### config.mk
export PLATFORM = asap7
export DESIGN_NAME = cache_controller_flat
export DESIGN_NICKNAME = d
export VERILOG_FILES = /design/src/rtl/cache_controller_pkg.sv /design/src/rtl/cache_controller_if.sv /design/src/rtl/cache_controller_lru_update.sv /design/src/rtl/cache_controller.sv /design/src/flat_wrapper.sv
export SDC_FILE = /design/constraint.sdc
export NUM_CORES = 2
export LEC_CHECK = 0
export BUFFER_PORTS_ARGS = -buffer_cell BUFx2_ASAP7_75t_R
export CORE_AREA = 0.5 0.5 35.1 35.3
export CORNER = TC
export DETAILED_ROUTE_END_ITERATION = 7
export DIE_AREA = 0 0 35.6 35.8
export GPL_TIMING_DRIVEN = 0
export PLACE_DENSITY = 0.69
export SYNTH_ARGS = -nofsm -noshare
export SYNTH_HDL_FRONTEND = slang
export SYNTH_SLANG_ARGS = --single-unit
### constraint.sdc
# times in ps, capacitances in fF
create_clock -name clk -period 1165 [get_ports clk]
set_input_delay 233 -clock clk [delete_from_list [all_inputs] [get_ports clk]]
set_output_delay 233 -clock clk [all_outputs]
set_load 10 [all_outputs]
### src/rtl/cache_controller_pkg.sv
// Shared types and constants for the L1 cache protocol controller and its storage array.
package cache_controller_pkg;

  localparam int SETS     = 16384;
  localparam int WAYS     = 8;
  localparam int ADDR_W   = 32;
  localparam int OFFSET_W = 6;
  localparam int TAG_W    = 12;
  localparam int LRU_W    = 3;
  localparam int DATA_W   = 32;

  typedef enum logic [1:0] {MESI_I, MESI_S, MESI_E, MESI_M} mesi_t;
  typedef enum logic [1:0] {BUS_READ, BUS_WRITE, BUS_INVALIDATE, BUS_RWIM} bus_op_t;
  typedef enum logic [1:0] {SNOOP_NOHIT, SNOOP_HIT, SNOOP_HITM} snoop_t;

  typedef struct packed {
    logic [3:0]        n;
    logic [ADDR_W-1:0] address;
  } command_t;

  typedef struct packed {
    mesi_t             mesi;
    logic [LRU_W-1:0]  lru;
    logic [TAG_W-1:0]  tag;
    logic [DATA_W-1:0] data;
  } cache_line_t;

  typedef cache_line_t [WAYS-1:0] cache_set_t;

  localparam logic [3:0] CMD_READ         = 4'd0;
  localparam logic [3:0] CMD_WRITE        = 4'd1;
  localparam logic [3:0] CMD_FETCH        = 4'd2;
  localparam logic [3:0] CMD_SNOOP_READ   = 4'd3;
  localparam logic [3:0] CMD_SNOOP_WRITE  = 4'd4;
  localparam logic [3:0] CMD_SNOOP_RWIM   = 4'd5;
  localparam logic [3:0] CMD_SNOOP_INVAL  = 4'd6;
  localparam logic [3:0] CMD_CLEAR        = 4'd8;
  localparam logic [3:0] CMD_PRINT        = 4'd9;

endpackage

### src/rtl/cache_controller_if.sv
// Trace-command and bus handshake bundle between the controller (master) and its environment (slave).
interface cache_controller_if;
  import cache_controller_pkg::*;

  // A transfer happens on a clock edge where valid and ready are both 1; the
  // valid side holds its payload stable and keeps valid high until that edge.
  logic     cmd_valid;
  logic     cmd_ready;
  command_t cmd;
  logic     bus_valid;
  bus_op_t  bus_op;
  logic [ADDR_W-1:0] bus_addr;
  logic     bus_ready;
  snoop_t   bus_snoop_in;

  modport master (
    input  cmd_valid, cmd, bus_ready, bus_snoop_in,
    output cmd_ready, bus_valid, bus_op, bus_addr
  );

  modport slave (
    output cmd_valid, cmd, bus_ready, bus_snoop_in,
    input  cmd_ready, bus_valid, bus_op, bus_addr
  );
endinterface

### src/rtl/cache_controller_lru_update.sv
// Victim selection and LRU recency update for one set; purely combinational.
module lru_update
  import cache_controller_pkg::*;
#(
    parameter int ways  = WAYS,
    parameter int WAY_W = $clog2(ways)
) (
    input  cache_line_t [ways-1:0]            set_in,
    input  logic        [WAY_W-1:0]           way,
    output logic        [ways-1:0][LRU_W-1:0] lru_out,
    output logic        [WAY_W-1:0]           victim
);

  logic [LRU_W-1:0] old_lru;
  logic [WAY_W-1:0] victim_lru;
  logic [WAY_W-1:0] victim_inv;
  logic             has_inv;

  always_comb begin
    old_lru = set_in[way].lru;
    for (int w = 0; w < ways; w++) begin
      if (WAY_W'(w) == way)
        lru_out[w] = LRU_W'(ways - 1);
      else if (set_in[w].lru > old_lru)
        lru_out[w] = set_in[w].lru - 1'b1;
      else
        lru_out[w] = set_in[w].lru;
    end
  end

  // Descending scan so the lowest-index candidate is the one left standing.
  always_comb begin
    victim_lru = '0;
    victim_inv = '0;
    has_inv    = 1'b0;
    for (int w = ways - 1; w >= 0; w--) begin
      if (set_in[w].lru == '0) victim_lru = WAY_W'(w);
      if (set_in[w].mesi == MESI_I) begin
        victim_inv = WAY_W'(w);
        has_inv    = 1'b1;
      end
    end
    victim = has_inv ? victim_inv : victim_lru;
  end

endmodule

### src/rtl/cache_controller.sv
// MESI protocol controller: reads a set, resolves hit/miss/snoop, runs bus operations, writes the set back.
module cache_controller
  import cache_controller_pkg::*;
#(
    parameter int sets  = SETS,
    parameter int ways  = WAYS,
    parameter int CNT_W = 32
) (
    input  logic                    clk,
    input  logic                    rst_n,
    cache_controller_if.master      link,
    output command_t                arr_instruction,
    output logic                    arr_read_enable,
    output logic                    arr_write_enable,
    input  cache_line_t [ways-1:0]  arr_cache_out,
    output cache_line_t [ways-1:0]  arr_cache_in,
    output snoop_t                  snoop_result,
    output logic                    snoop_valid,
    output logic [CNT_W-1:0]        hit_count,
    output logic [CNT_W-1:0]        miss_count,
    output logic [CNT_W-1:0]        read_count,
    output logic [CNT_W-1:0]        write_count,
    output logic [2:0]              dbg_state
);

  localparam int WAY_W      = $clog2(ways);
  localparam int INDEX_BITS = $clog2(sets);

  localparam logic [2:0] S_IDLE   = 3'd0;
  localparam logic [2:0] S_RD     = 3'd1;
  localparam logic [2:0] S_EVAL   = 3'd2;
  localparam logic [2:0] S_BUS_WB = 3'd3;
  localparam logic [2:0] S_BUS_OP = 3'd4;
  localparam logic [2:0] S_WR     = 3'd5;
  localparam logic [2:0] S_PASS   = 3'd6;

  logic [2:0]        state;
  command_t          cmd_q;
  bus_op_t           op_q;
  logic              need_op_q;
  logic              fill_q;
  logic [WAY_W-1:0]  fill_way_q;
  logic [ADDR_W-1:0] op_addr_q;
  logic [ADDR_W-1:0] wb_addr_q;

  logic [TAG_W-1:0]      cmd_tag;
  logic [INDEX_BITS-1:0] cmd_index;
  logic [ADDR_W-1:0]     cmd_line;
  logic                  is_proc;
  logic                  hit;
  logic [WAY_W-1:0]      hit_way;
  logic [WAY_W-1:0]      victim;
  logic [WAY_W-1:0]      access_way;
  logic [ways-1:0][LRU_W-1:0] lru_new;

  cache_line_t [ways-1:0] next_set;
  mesi_t             hit_mesi;
  logic              eval_wb;
  logic [ADDR_W-1:0] eval_wb_addr;
  logic              eval_op_valid;
  bus_op_t           eval_op;
  logic              eval_fill;
  snoop_t            eval_snoop;

  assign cmd_tag   = cmd_q.address[ADDR_W-1 -: TAG_W];
  assign cmd_index = cmd_q.address[OFFSET_W +: INDEX_BITS];
  assign cmd_line  = {cmd_q.address[ADDR_W-1:OFFSET_W], {OFFSET_W{1'b0}}};
  assign is_proc   = (cmd_q.n == CMD_READ) || (cmd_q.n == CMD_WRITE) || (cmd_q.n == CMD_FETCH);

  assign link.cmd_ready   = (state == S_IDLE);
  assign link.bus_valid   = (state == S_BUS_WB) || (state == S_BUS_OP);
  assign link.bus_op      = (state == S_BUS_WB) ? BUS_WRITE : (state == S_BUS_OP) ? op_q : BUS_READ;
  assign link.bus_addr    = (state == S_BUS_WB) ? wb_addr_q : (state == S_BUS_OP) ? op_addr_q : '0;
  assign arr_instruction  = cmd_q;
  assign arr_read_enable  = (state == S_RD);
  assign arr_write_enable = (state == S_WR);
  assign dbg_state        = state;

  always_comb begin
    hit     = 1'b0;
    hit_way = '0;
    for (int w = ways - 1; w >= 0; w--) begin
      if (arr_cache_out[w].tag == cmd_tag && arr_cache_out[w].mesi != MESI_I) begin
        hit     = 1'b1;
        hit_way = WAY_W'(w);
      end
    end
  end

  assign access_way = hit ? hit_way : victim;

  lru_update #(.ways(ways), .WAY_W(WAY_W)) u_lru (
    .set_in  (arr_cache_out),
    .way     (access_way),
    .lru_out (lru_new),
    .victim  (victim)
  );

  always_comb begin
    next_set      = arr_cache_out;
    hit_mesi      = arr_cache_out[hit_way].mesi;
    eval_wb       = 1'b0;
    eval_wb_addr  = cmd_line;
    eval_op_valid = 1'b0;
    eval_op       = BUS_READ;
    eval_fill     = 1'b0;
    eval_snoop    = SNOOP_NOHIT;
    if (is_proc) begin
      for (int w = 0; w < ways; w++) next_set[w].lru = lru_new[w];
      if (hit) begin
        if (cmd_q.n == CMD_WRITE) begin
          next_set[hit_way].mesi = MESI_M;
          if (hit_mesi == MESI_S) begin
            eval_op_valid = 1'b1;
            eval_op       = BUS_INVALIDATE;
          end
        end
      end else begin
        // Fill the victim; a dirty victim is written back before the fill op.
        next_set[victim].tag  = cmd_tag;
        next_set[victim].data = '0;
        eval_op_valid = 1'b1;
        eval_wb       = (arr_cache_out[victim].mesi == MESI_M);
        eval_wb_addr  = {arr_cache_out[victim].tag, cmd_index, {OFFSET_W{1'b0}}};
        if (cmd_q.n == CMD_WRITE) begin
          next_set[victim].mesi = MESI_M;
          eval_op               = BUS_RWIM;
        end else begin
          next_set[victim].mesi = MESI_E;
          eval_op               = BUS_READ;
          eval_fill             = 1'b1;
        end
      end
    end else if (hit) begin
      eval_snoop = (hit_mesi == MESI_M) ? SNOOP_HITM : SNOOP_HIT;
      case (cmd_q.n)
        CMD_SNOOP_READ: begin
          if (hit_mesi == MESI_M || hit_mesi == MESI_E) next_set[hit_way].mesi = MESI_S;
          eval_wb = (hit_mesi == MESI_M);
        end
        CMD_SNOOP_RWIM: begin
          next_set[hit_way].mesi = MESI_I;
          eval_wb = (hit_mesi == MESI_M);
        end
        CMD_SNOOP_INVAL: begin
          if (hit_mesi == MESI_S) next_set[hit_way].mesi = MESI_I;
        end
        default: ;
      endcase
    end
  end

  function automatic logic [CNT_W-1:0] sat_inc(input logic [CNT_W-1:0] v);
    return (&v) ? v : v + 1'b1;
  endfunction

  always_ff @(posedge clk or negedge rst_n) begin
    if (!rst_n) begin
      state        <= S_IDLE;
      cmd_q        <= '0;
      op_q         <= BUS_READ;
      need_op_q    <= 1'b0;
      fill_q       <= 1'b0;
      fill_way_q   <= '0;
      op_addr_q    <= '0;
      wb_addr_q    <= '0;
      arr_cache_in <= '0;
      snoop_result <= SNOOP_NOHIT;
      snoop_valid  <= 1'b0;
      hit_count    <= '0;
      miss_count   <= '0;
      read_count   <= '0;
      write_count  <= '0;
    end else begin
      snoop_valid <= 1'b0;
      case (state)
        S_IDLE: begin
          if (link.cmd_valid) begin
            cmd_q <= link.cmd;
            if (link.cmd.n == CMD_CLEAR || link.cmd.n == CMD_PRINT) state <= S_PASS;
            else if (link.cmd.n <= CMD_SNOOP_INVAL)                   state <= S_RD;
          end
        end
        S_RD: state <= S_EVAL;
        S_EVAL: begin
          arr_cache_in <= next_set;
          op_q         <= eval_op;
          need_op_q    <= eval_op_valid;
          fill_q       <= eval_fill;
          fill_way_q   <= victim;
          op_addr_q    <= cmd_line;
          wb_addr_q    <= eval_wb_addr;
          if (is_proc) begin
            if (hit) hit_count  <= sat_inc(hit_count);
            else     miss_count <= sat_inc(miss_count);
            if (cmd_q.n == CMD_WRITE) write_count <= sat_inc(write_count);
            else                      read_count  <= sat_inc(read_count);
          end else begin
            snoop_result <= eval_snoop;
            snoop_valid  <= 1'b1;
          end
          if (eval_wb)            state <= S_BUS_WB;
          else if (eval_op_valid) state <= S_BUS_OP;
          else                    state <= S_WR;
        end
        S_BUS_WB: begin
          if (link.bus_ready) state <= need_op_q ? S_BUS_OP : S_WR;
        end
        S_BUS_OP: begin
          if (link.bus_ready) begin
            if (fill_q)
              arr_cache_in[fill_way_q].mesi <= (link.bus_snoop_in == SNOOP_NOHIT) ? MESI_E : MESI_S;
            state <= S_WR;
          end
        end
        S_WR: state <= S_IDLE;
        S_PASS: begin
          if (cmd_q.n == CMD_CLEAR) begin
            hit_count   <= '0;
            miss_count  <= '0;
            read_count  <= '0;
            write_count <= '0;
          end
          state <= S_IDLE;
        end
        default: state <= S_IDLE;
      endcase
    end
  end

endmodule

### src/flat_wrapper.sv
// flat-port wrapper written by rule: the top's interface ports become plain ports
module cache_controller_flat import cache_controller_pkg::*;
#(
    parameter int sets  = SETS,
    parameter int ways  = WAYS,
    parameter int CNT_W = 32
)
  (clk, rst_n, arr_instruction, arr_read_enable, arr_write_enable, arr_cache_out, arr_cache_in, snoop_result, snoop_valid, hit_count, miss_count, read_count, write_count, dbg_state, link_cmd_valid, link_cmd, link_bus_ready, link_bus_snoop_in, link_cmd_ready, link_bus_valid, link_bus_op, link_bus_addr);
  cache_controller_if link_i ();
  input  logic clk;
  input  logic rst_n;
  output command_t arr_instruction;
  output logic arr_read_enable;
  output logic arr_write_enable;
  input  cache_line_t [ways-1:0] arr_cache_out;
  output cache_line_t [ways-1:0] arr_cache_in;
  output snoop_t snoop_result;
  output logic snoop_valid;
  output logic [CNT_W-1:0] hit_count;
  output logic [CNT_W-1:0] miss_count;
  output logic [CNT_W-1:0] read_count;
  output logic [CNT_W-1:0] write_count;
  output logic [2:0] dbg_state;
  input wire logic [$bits(link_i.cmd_valid)-1:0] link_cmd_valid;
  input wire logic [$bits(link_i.cmd)-1:0] link_cmd;
  input wire logic [$bits(link_i.bus_ready)-1:0] link_bus_ready;
  input wire logic [$bits(link_i.bus_snoop_in)-1:0] link_bus_snoop_in;
  output wire logic [$bits(link_i.cmd_ready)-1:0] link_cmd_ready;
  output wire logic [$bits(link_i.bus_valid)-1:0] link_bus_valid;
  output wire logic [$bits(link_i.bus_op)-1:0] link_bus_op;
  output wire logic [$bits(link_i.bus_addr)-1:0] link_bus_addr;
  assign link_i.cmd_valid = link_cmd_valid;
  assign link_i.cmd = link_cmd;
  assign link_i.bus_ready = link_bus_ready;
  assign link_i.bus_snoop_in = link_bus_snoop_in;
  assign link_cmd_ready = link_i.cmd_ready;
  assign link_bus_valid = link_i.bus_valid;
  assign link_bus_op = link_i.bus_op;
  assign link_bus_addr = link_i.bus_addr;
  cache_controller #(.sets(sets), .ways(ways), .CNT_W(CNT_W)) u_core (.clk(clk), .rst_n(rst_n), .link(link_i), .arr_instruction(arr_instruction), .arr_read_enable(arr_read_enable), .arr_write_enable(arr_write_enable), .arr_cache_out(arr_cache_out), .arr_cache_in(arr_cache_in), .snoop_result(snoop_result), .snoop_valid(snoop_valid), .hit_count(hit_count), .miss_count(miss_count), .read_count(read_count), .write_count(write_count), .dbg_state(dbg_state));
endmodule
==> out/results.ini <==
[outcome]
status=finished clean

[pwr]
ir_worst_vdd_uv=2280
power.share.clock=0.123
swShare=0.514
combPwrFrac=0.612
power_frac_seq=0.264
power_density_nw_per_um2=5910
power.switching_w=0.00197
leakage_nw=478
fin_total_pwr_w=0.00383
p_int_w=0.00186

[yosys]
syn-cell-area_um2=520
ys_seq_elements=607
synth-main-ff-cell=DFFASRHQNx1
async_reset_ff_frac=1.00
synthCells=3853
yosysUniqueCellTypes=52
syn_area_per_cell_um2=0.135
yosys_warnings=1
synth-seq-area-share=0.442

[clock_network]
cts_buffers=36
cts_hold_buf=0
cts.sinks=607
cts_resized=0
cts_setup_buffers=0
cts_tree=built
cts-root-buf=BUFx8
cts_htree_levels=2
clockBufferDepth=3
clkLatencyLatePin_ps=105
clkTransAtPathRegs_ps=16

[global_routing]
grt.total_usage=0.174
grt_pass1_vias=38900
grt_pass1_wl_um=26200
overflow=0
top_usage_layer=M2
use_m2=0.364
grtUsagem3=0.326
grt_max_degree=98
m4_usage=0.103

[routing]
vias=45700
drt_first_pass_iters=5
avgViaCountPerCell=7.80
wl_per_cell_um=3.26
drt_iter0_drc=1372
totalWireLength_um=19100
drc=0
drt.antenna.violating_nets=0

[floorplanning]
initial_core_util=0.436
die_h_um=35.8
rows=128
die_x_um=35.6
core_area_um2=1190
io_pins=1034
dieArea_um2=1270

[sta]
fmax_ghz=1.40
hold_viol_final=0
drv_slew=0
setup_ws_ps=450
slew_headroom=0.307
period_minus_slack_ps=715
finClkSkew_ps=11.9
tightest_slew_ps=222
setup_tns_ps=0
setup_viol=0
finalCritPeriodShare=0.614
rsz0062_at_grt=false

[cells_and_area]
syn_to_final_growth_pct=24.6
layout_commonest_cell=BUFx2
layout-drive-gt1-share=0.352
nFillCells=6732
n_antenna_cell=0
final_nets=5953
final_cell_mix=1,263 x BUFx2, 632 x INVx1, 607 x DFFASRHQNx1, 607 x TIEHIx1, 435 x AO21x1
design_area_um2=648

[setup_path]
required_ps=1243
arrival_ps=793
crit_chain=BUFx2 > NOR2x1 > OR5x1 > OA33x2 > OA211x2 > AOI211x1 > BUFx6f > AND3x4 > AOI221x1 > AO22x2 > BUFx6f > OA211x2 > OA211x2 > OAI21x1 > AO22x2
start_kind=input pin
cp_max_fo=10
crit_top_cell=OA211x2
path_class=input pin to flop
max_stage_delay_ps=64
cp_slowest_cell=OR5x1
end_kind=flop

[placed_design]
gp_congestion=0.681
port_buffers=1010
pre_cts_slack_ps=364
dp_hpwl_um=15500
place_area_um2=633

[run]
max_cap_violations=0

[min_path]
hold_class=flop to flop

## final cells by class
| class | count | area (µm²) | area share |
|---|---|---|---|
| plain buffers | 284 | 22.6 | 0.0349 |
| clock buffers | 51 | 13.0 | 0.0201 |
| clock inverters | 13 | 2.27 | 0.00351 |
| inverters | 635 | 27.8 | 0.0429 |
| multi-input cells | 2325 | 240 | 0.370 |
| flip-flops and latches | 607 | 230 | 0.355 |
| well taps | 321 | 9.36 | 0.0144 |
| tie cells | 613 | 26.8 | 0.0413 |
| repair buffers | 1017 | 76.8 | 0.118 |
## critical path, delay by kind of cell
family,cells,cell delay (ps)
simple gates,3,126
compound gates,9,329
buf+inv,3,91
## per-layer routing
| layer | routed length (µm) | vias up | share of wire |
|---|---|---|---|
| M2 | 5770 | 24700 | 0.30 |
| M1 | - | 15600 | - |
| M4 | 3450 | 827 | 0.18 |
| M7 | 14 | - | 0.00073 |
| M3 | 8510 | 4599 | 0.45 |
| M6 | 98 | 8 | 0.0051 |
| M5 | 1270 | 31 | 0.066 |
## state kept, by name, summed over array words and instances (netlist names)
register,flops
u_core.snoop_valid,1
u_core.miss_count,32
u_core.snoop_result,2
u_core.fill_way_q,3
u_core.fill_q,1
u_core.read_count,32
u_core.arr_cache_in,392
u_core.wb_addr_q,12
u_core.write_count,32
u_core.hit_count,32
u_core.arr_instruction,36
u_core.dbg_state,3
u_core.op_addr_q,26
u_core.need_op_q,1
u_core.op_q,2
## Yosys cell counts, types with 20 or more instances
master,n,area [µm²]
OR5x1,23,2.68
AO21x1,435,38.1
OA21x2,81,8.27
AND4x1,32,3.27
NOR2x1,103,9.01
BUFx6f,20,2.92
AND2x2,122,10.7
OA211x2,139,16.2
OAI21x1,49,5.72
OR4x1,52,5.31
AND3x1,402,35.2
INVx1,632,27.6
NAND2x1,253,22.1
XNOR2x2,69,11.1
XOR2x2,58,9.30
OR2x2,65,5.69
AO221x1,41,5.98
OAI22x1,26,3.79
DFFASRHQNx1,607,230
AOI22x1,22,3.21
OR3x1,94,8.22
AOI21x1,123,14.3
BUFx2,249,18.2
AO22x1,30,3.94
## cells by family (layout without fill, tap and decap cells)
group | after synthesis | count (layout) | synth area share
and+or+nand+nor | 1184 | 1184 | 0.207
AOI/OAI and AO/OA | 1008 | 1008 | 0.212
buffers and inverters | 919 | 2000 | 0.0969
DFF | 607 | 607 | 0.442
xor gates and xnor gates | 133 | 133 | 0.0412
other | 2 | 613 | 0.000168
## through the flow
stage / hold slack, ps / utilization / instances
final: 57.1 / 0.543 / 5866
after global routing: 58.3 / 0.543 / 5866
after CTS: 57.3 / 0.543 / 5866
after detailed placement: 57.8 / 0.530 / 5802
after global placement: 57.3 / 0.527 / 5795
after floorplan: 55.1 / - / 4464
## final timing paths
path / endpoint / start / slack [ps] / depth (start not counted)
max in group asynchronous: u_core.read_count[1]$_DFFE_PN0P_ / rst_n / 712 / 4
setup reg to reg: u_core.arr_cache_in[238]$_DFFE_PN0P_ / u_core.arr_instruction[21]$_DFFE_PN0P_ / 500 / 13
min in group asynchronous: u_core.arr_cache_in[270]$_DFFE_PN0P_ / rst_n / 129 / 1
hold reg to reg: u_core.arr_cache_in[389]$_DFFE_PN0P_ / u_core.arr_cache_in[389]$_DFFE_PN0P_ / 57 / 1
hold / removal: u_core.arr_cache_in[389]$_DFFE_PN0P_ / u_core.arr_cache_in[389]$_DFFE_PN0P_ / 57 / 1
setup / recovery: u_core.arr_cache_in[339]$_DFFE_PN0P_ / arr_cache_out[342] / 450 / 15
## power groups by stage
stage | Clock, W | Sequential, W | Combinational (W)
global route | 0.000493 | 0.00102 | 0.00240
global placement | 0 | 0.00103 | 0.00231
finish | 0.000473 | 0.00101 | 0.00234
detailed placement | 0 | 0.00103 | 0.00232
CTS | 0.000474 | 0.00101 | 0.00233
floorplan | 0 | 0.00101 | 0.00180
Note: power is estimated with default switching activity, not from simulation.
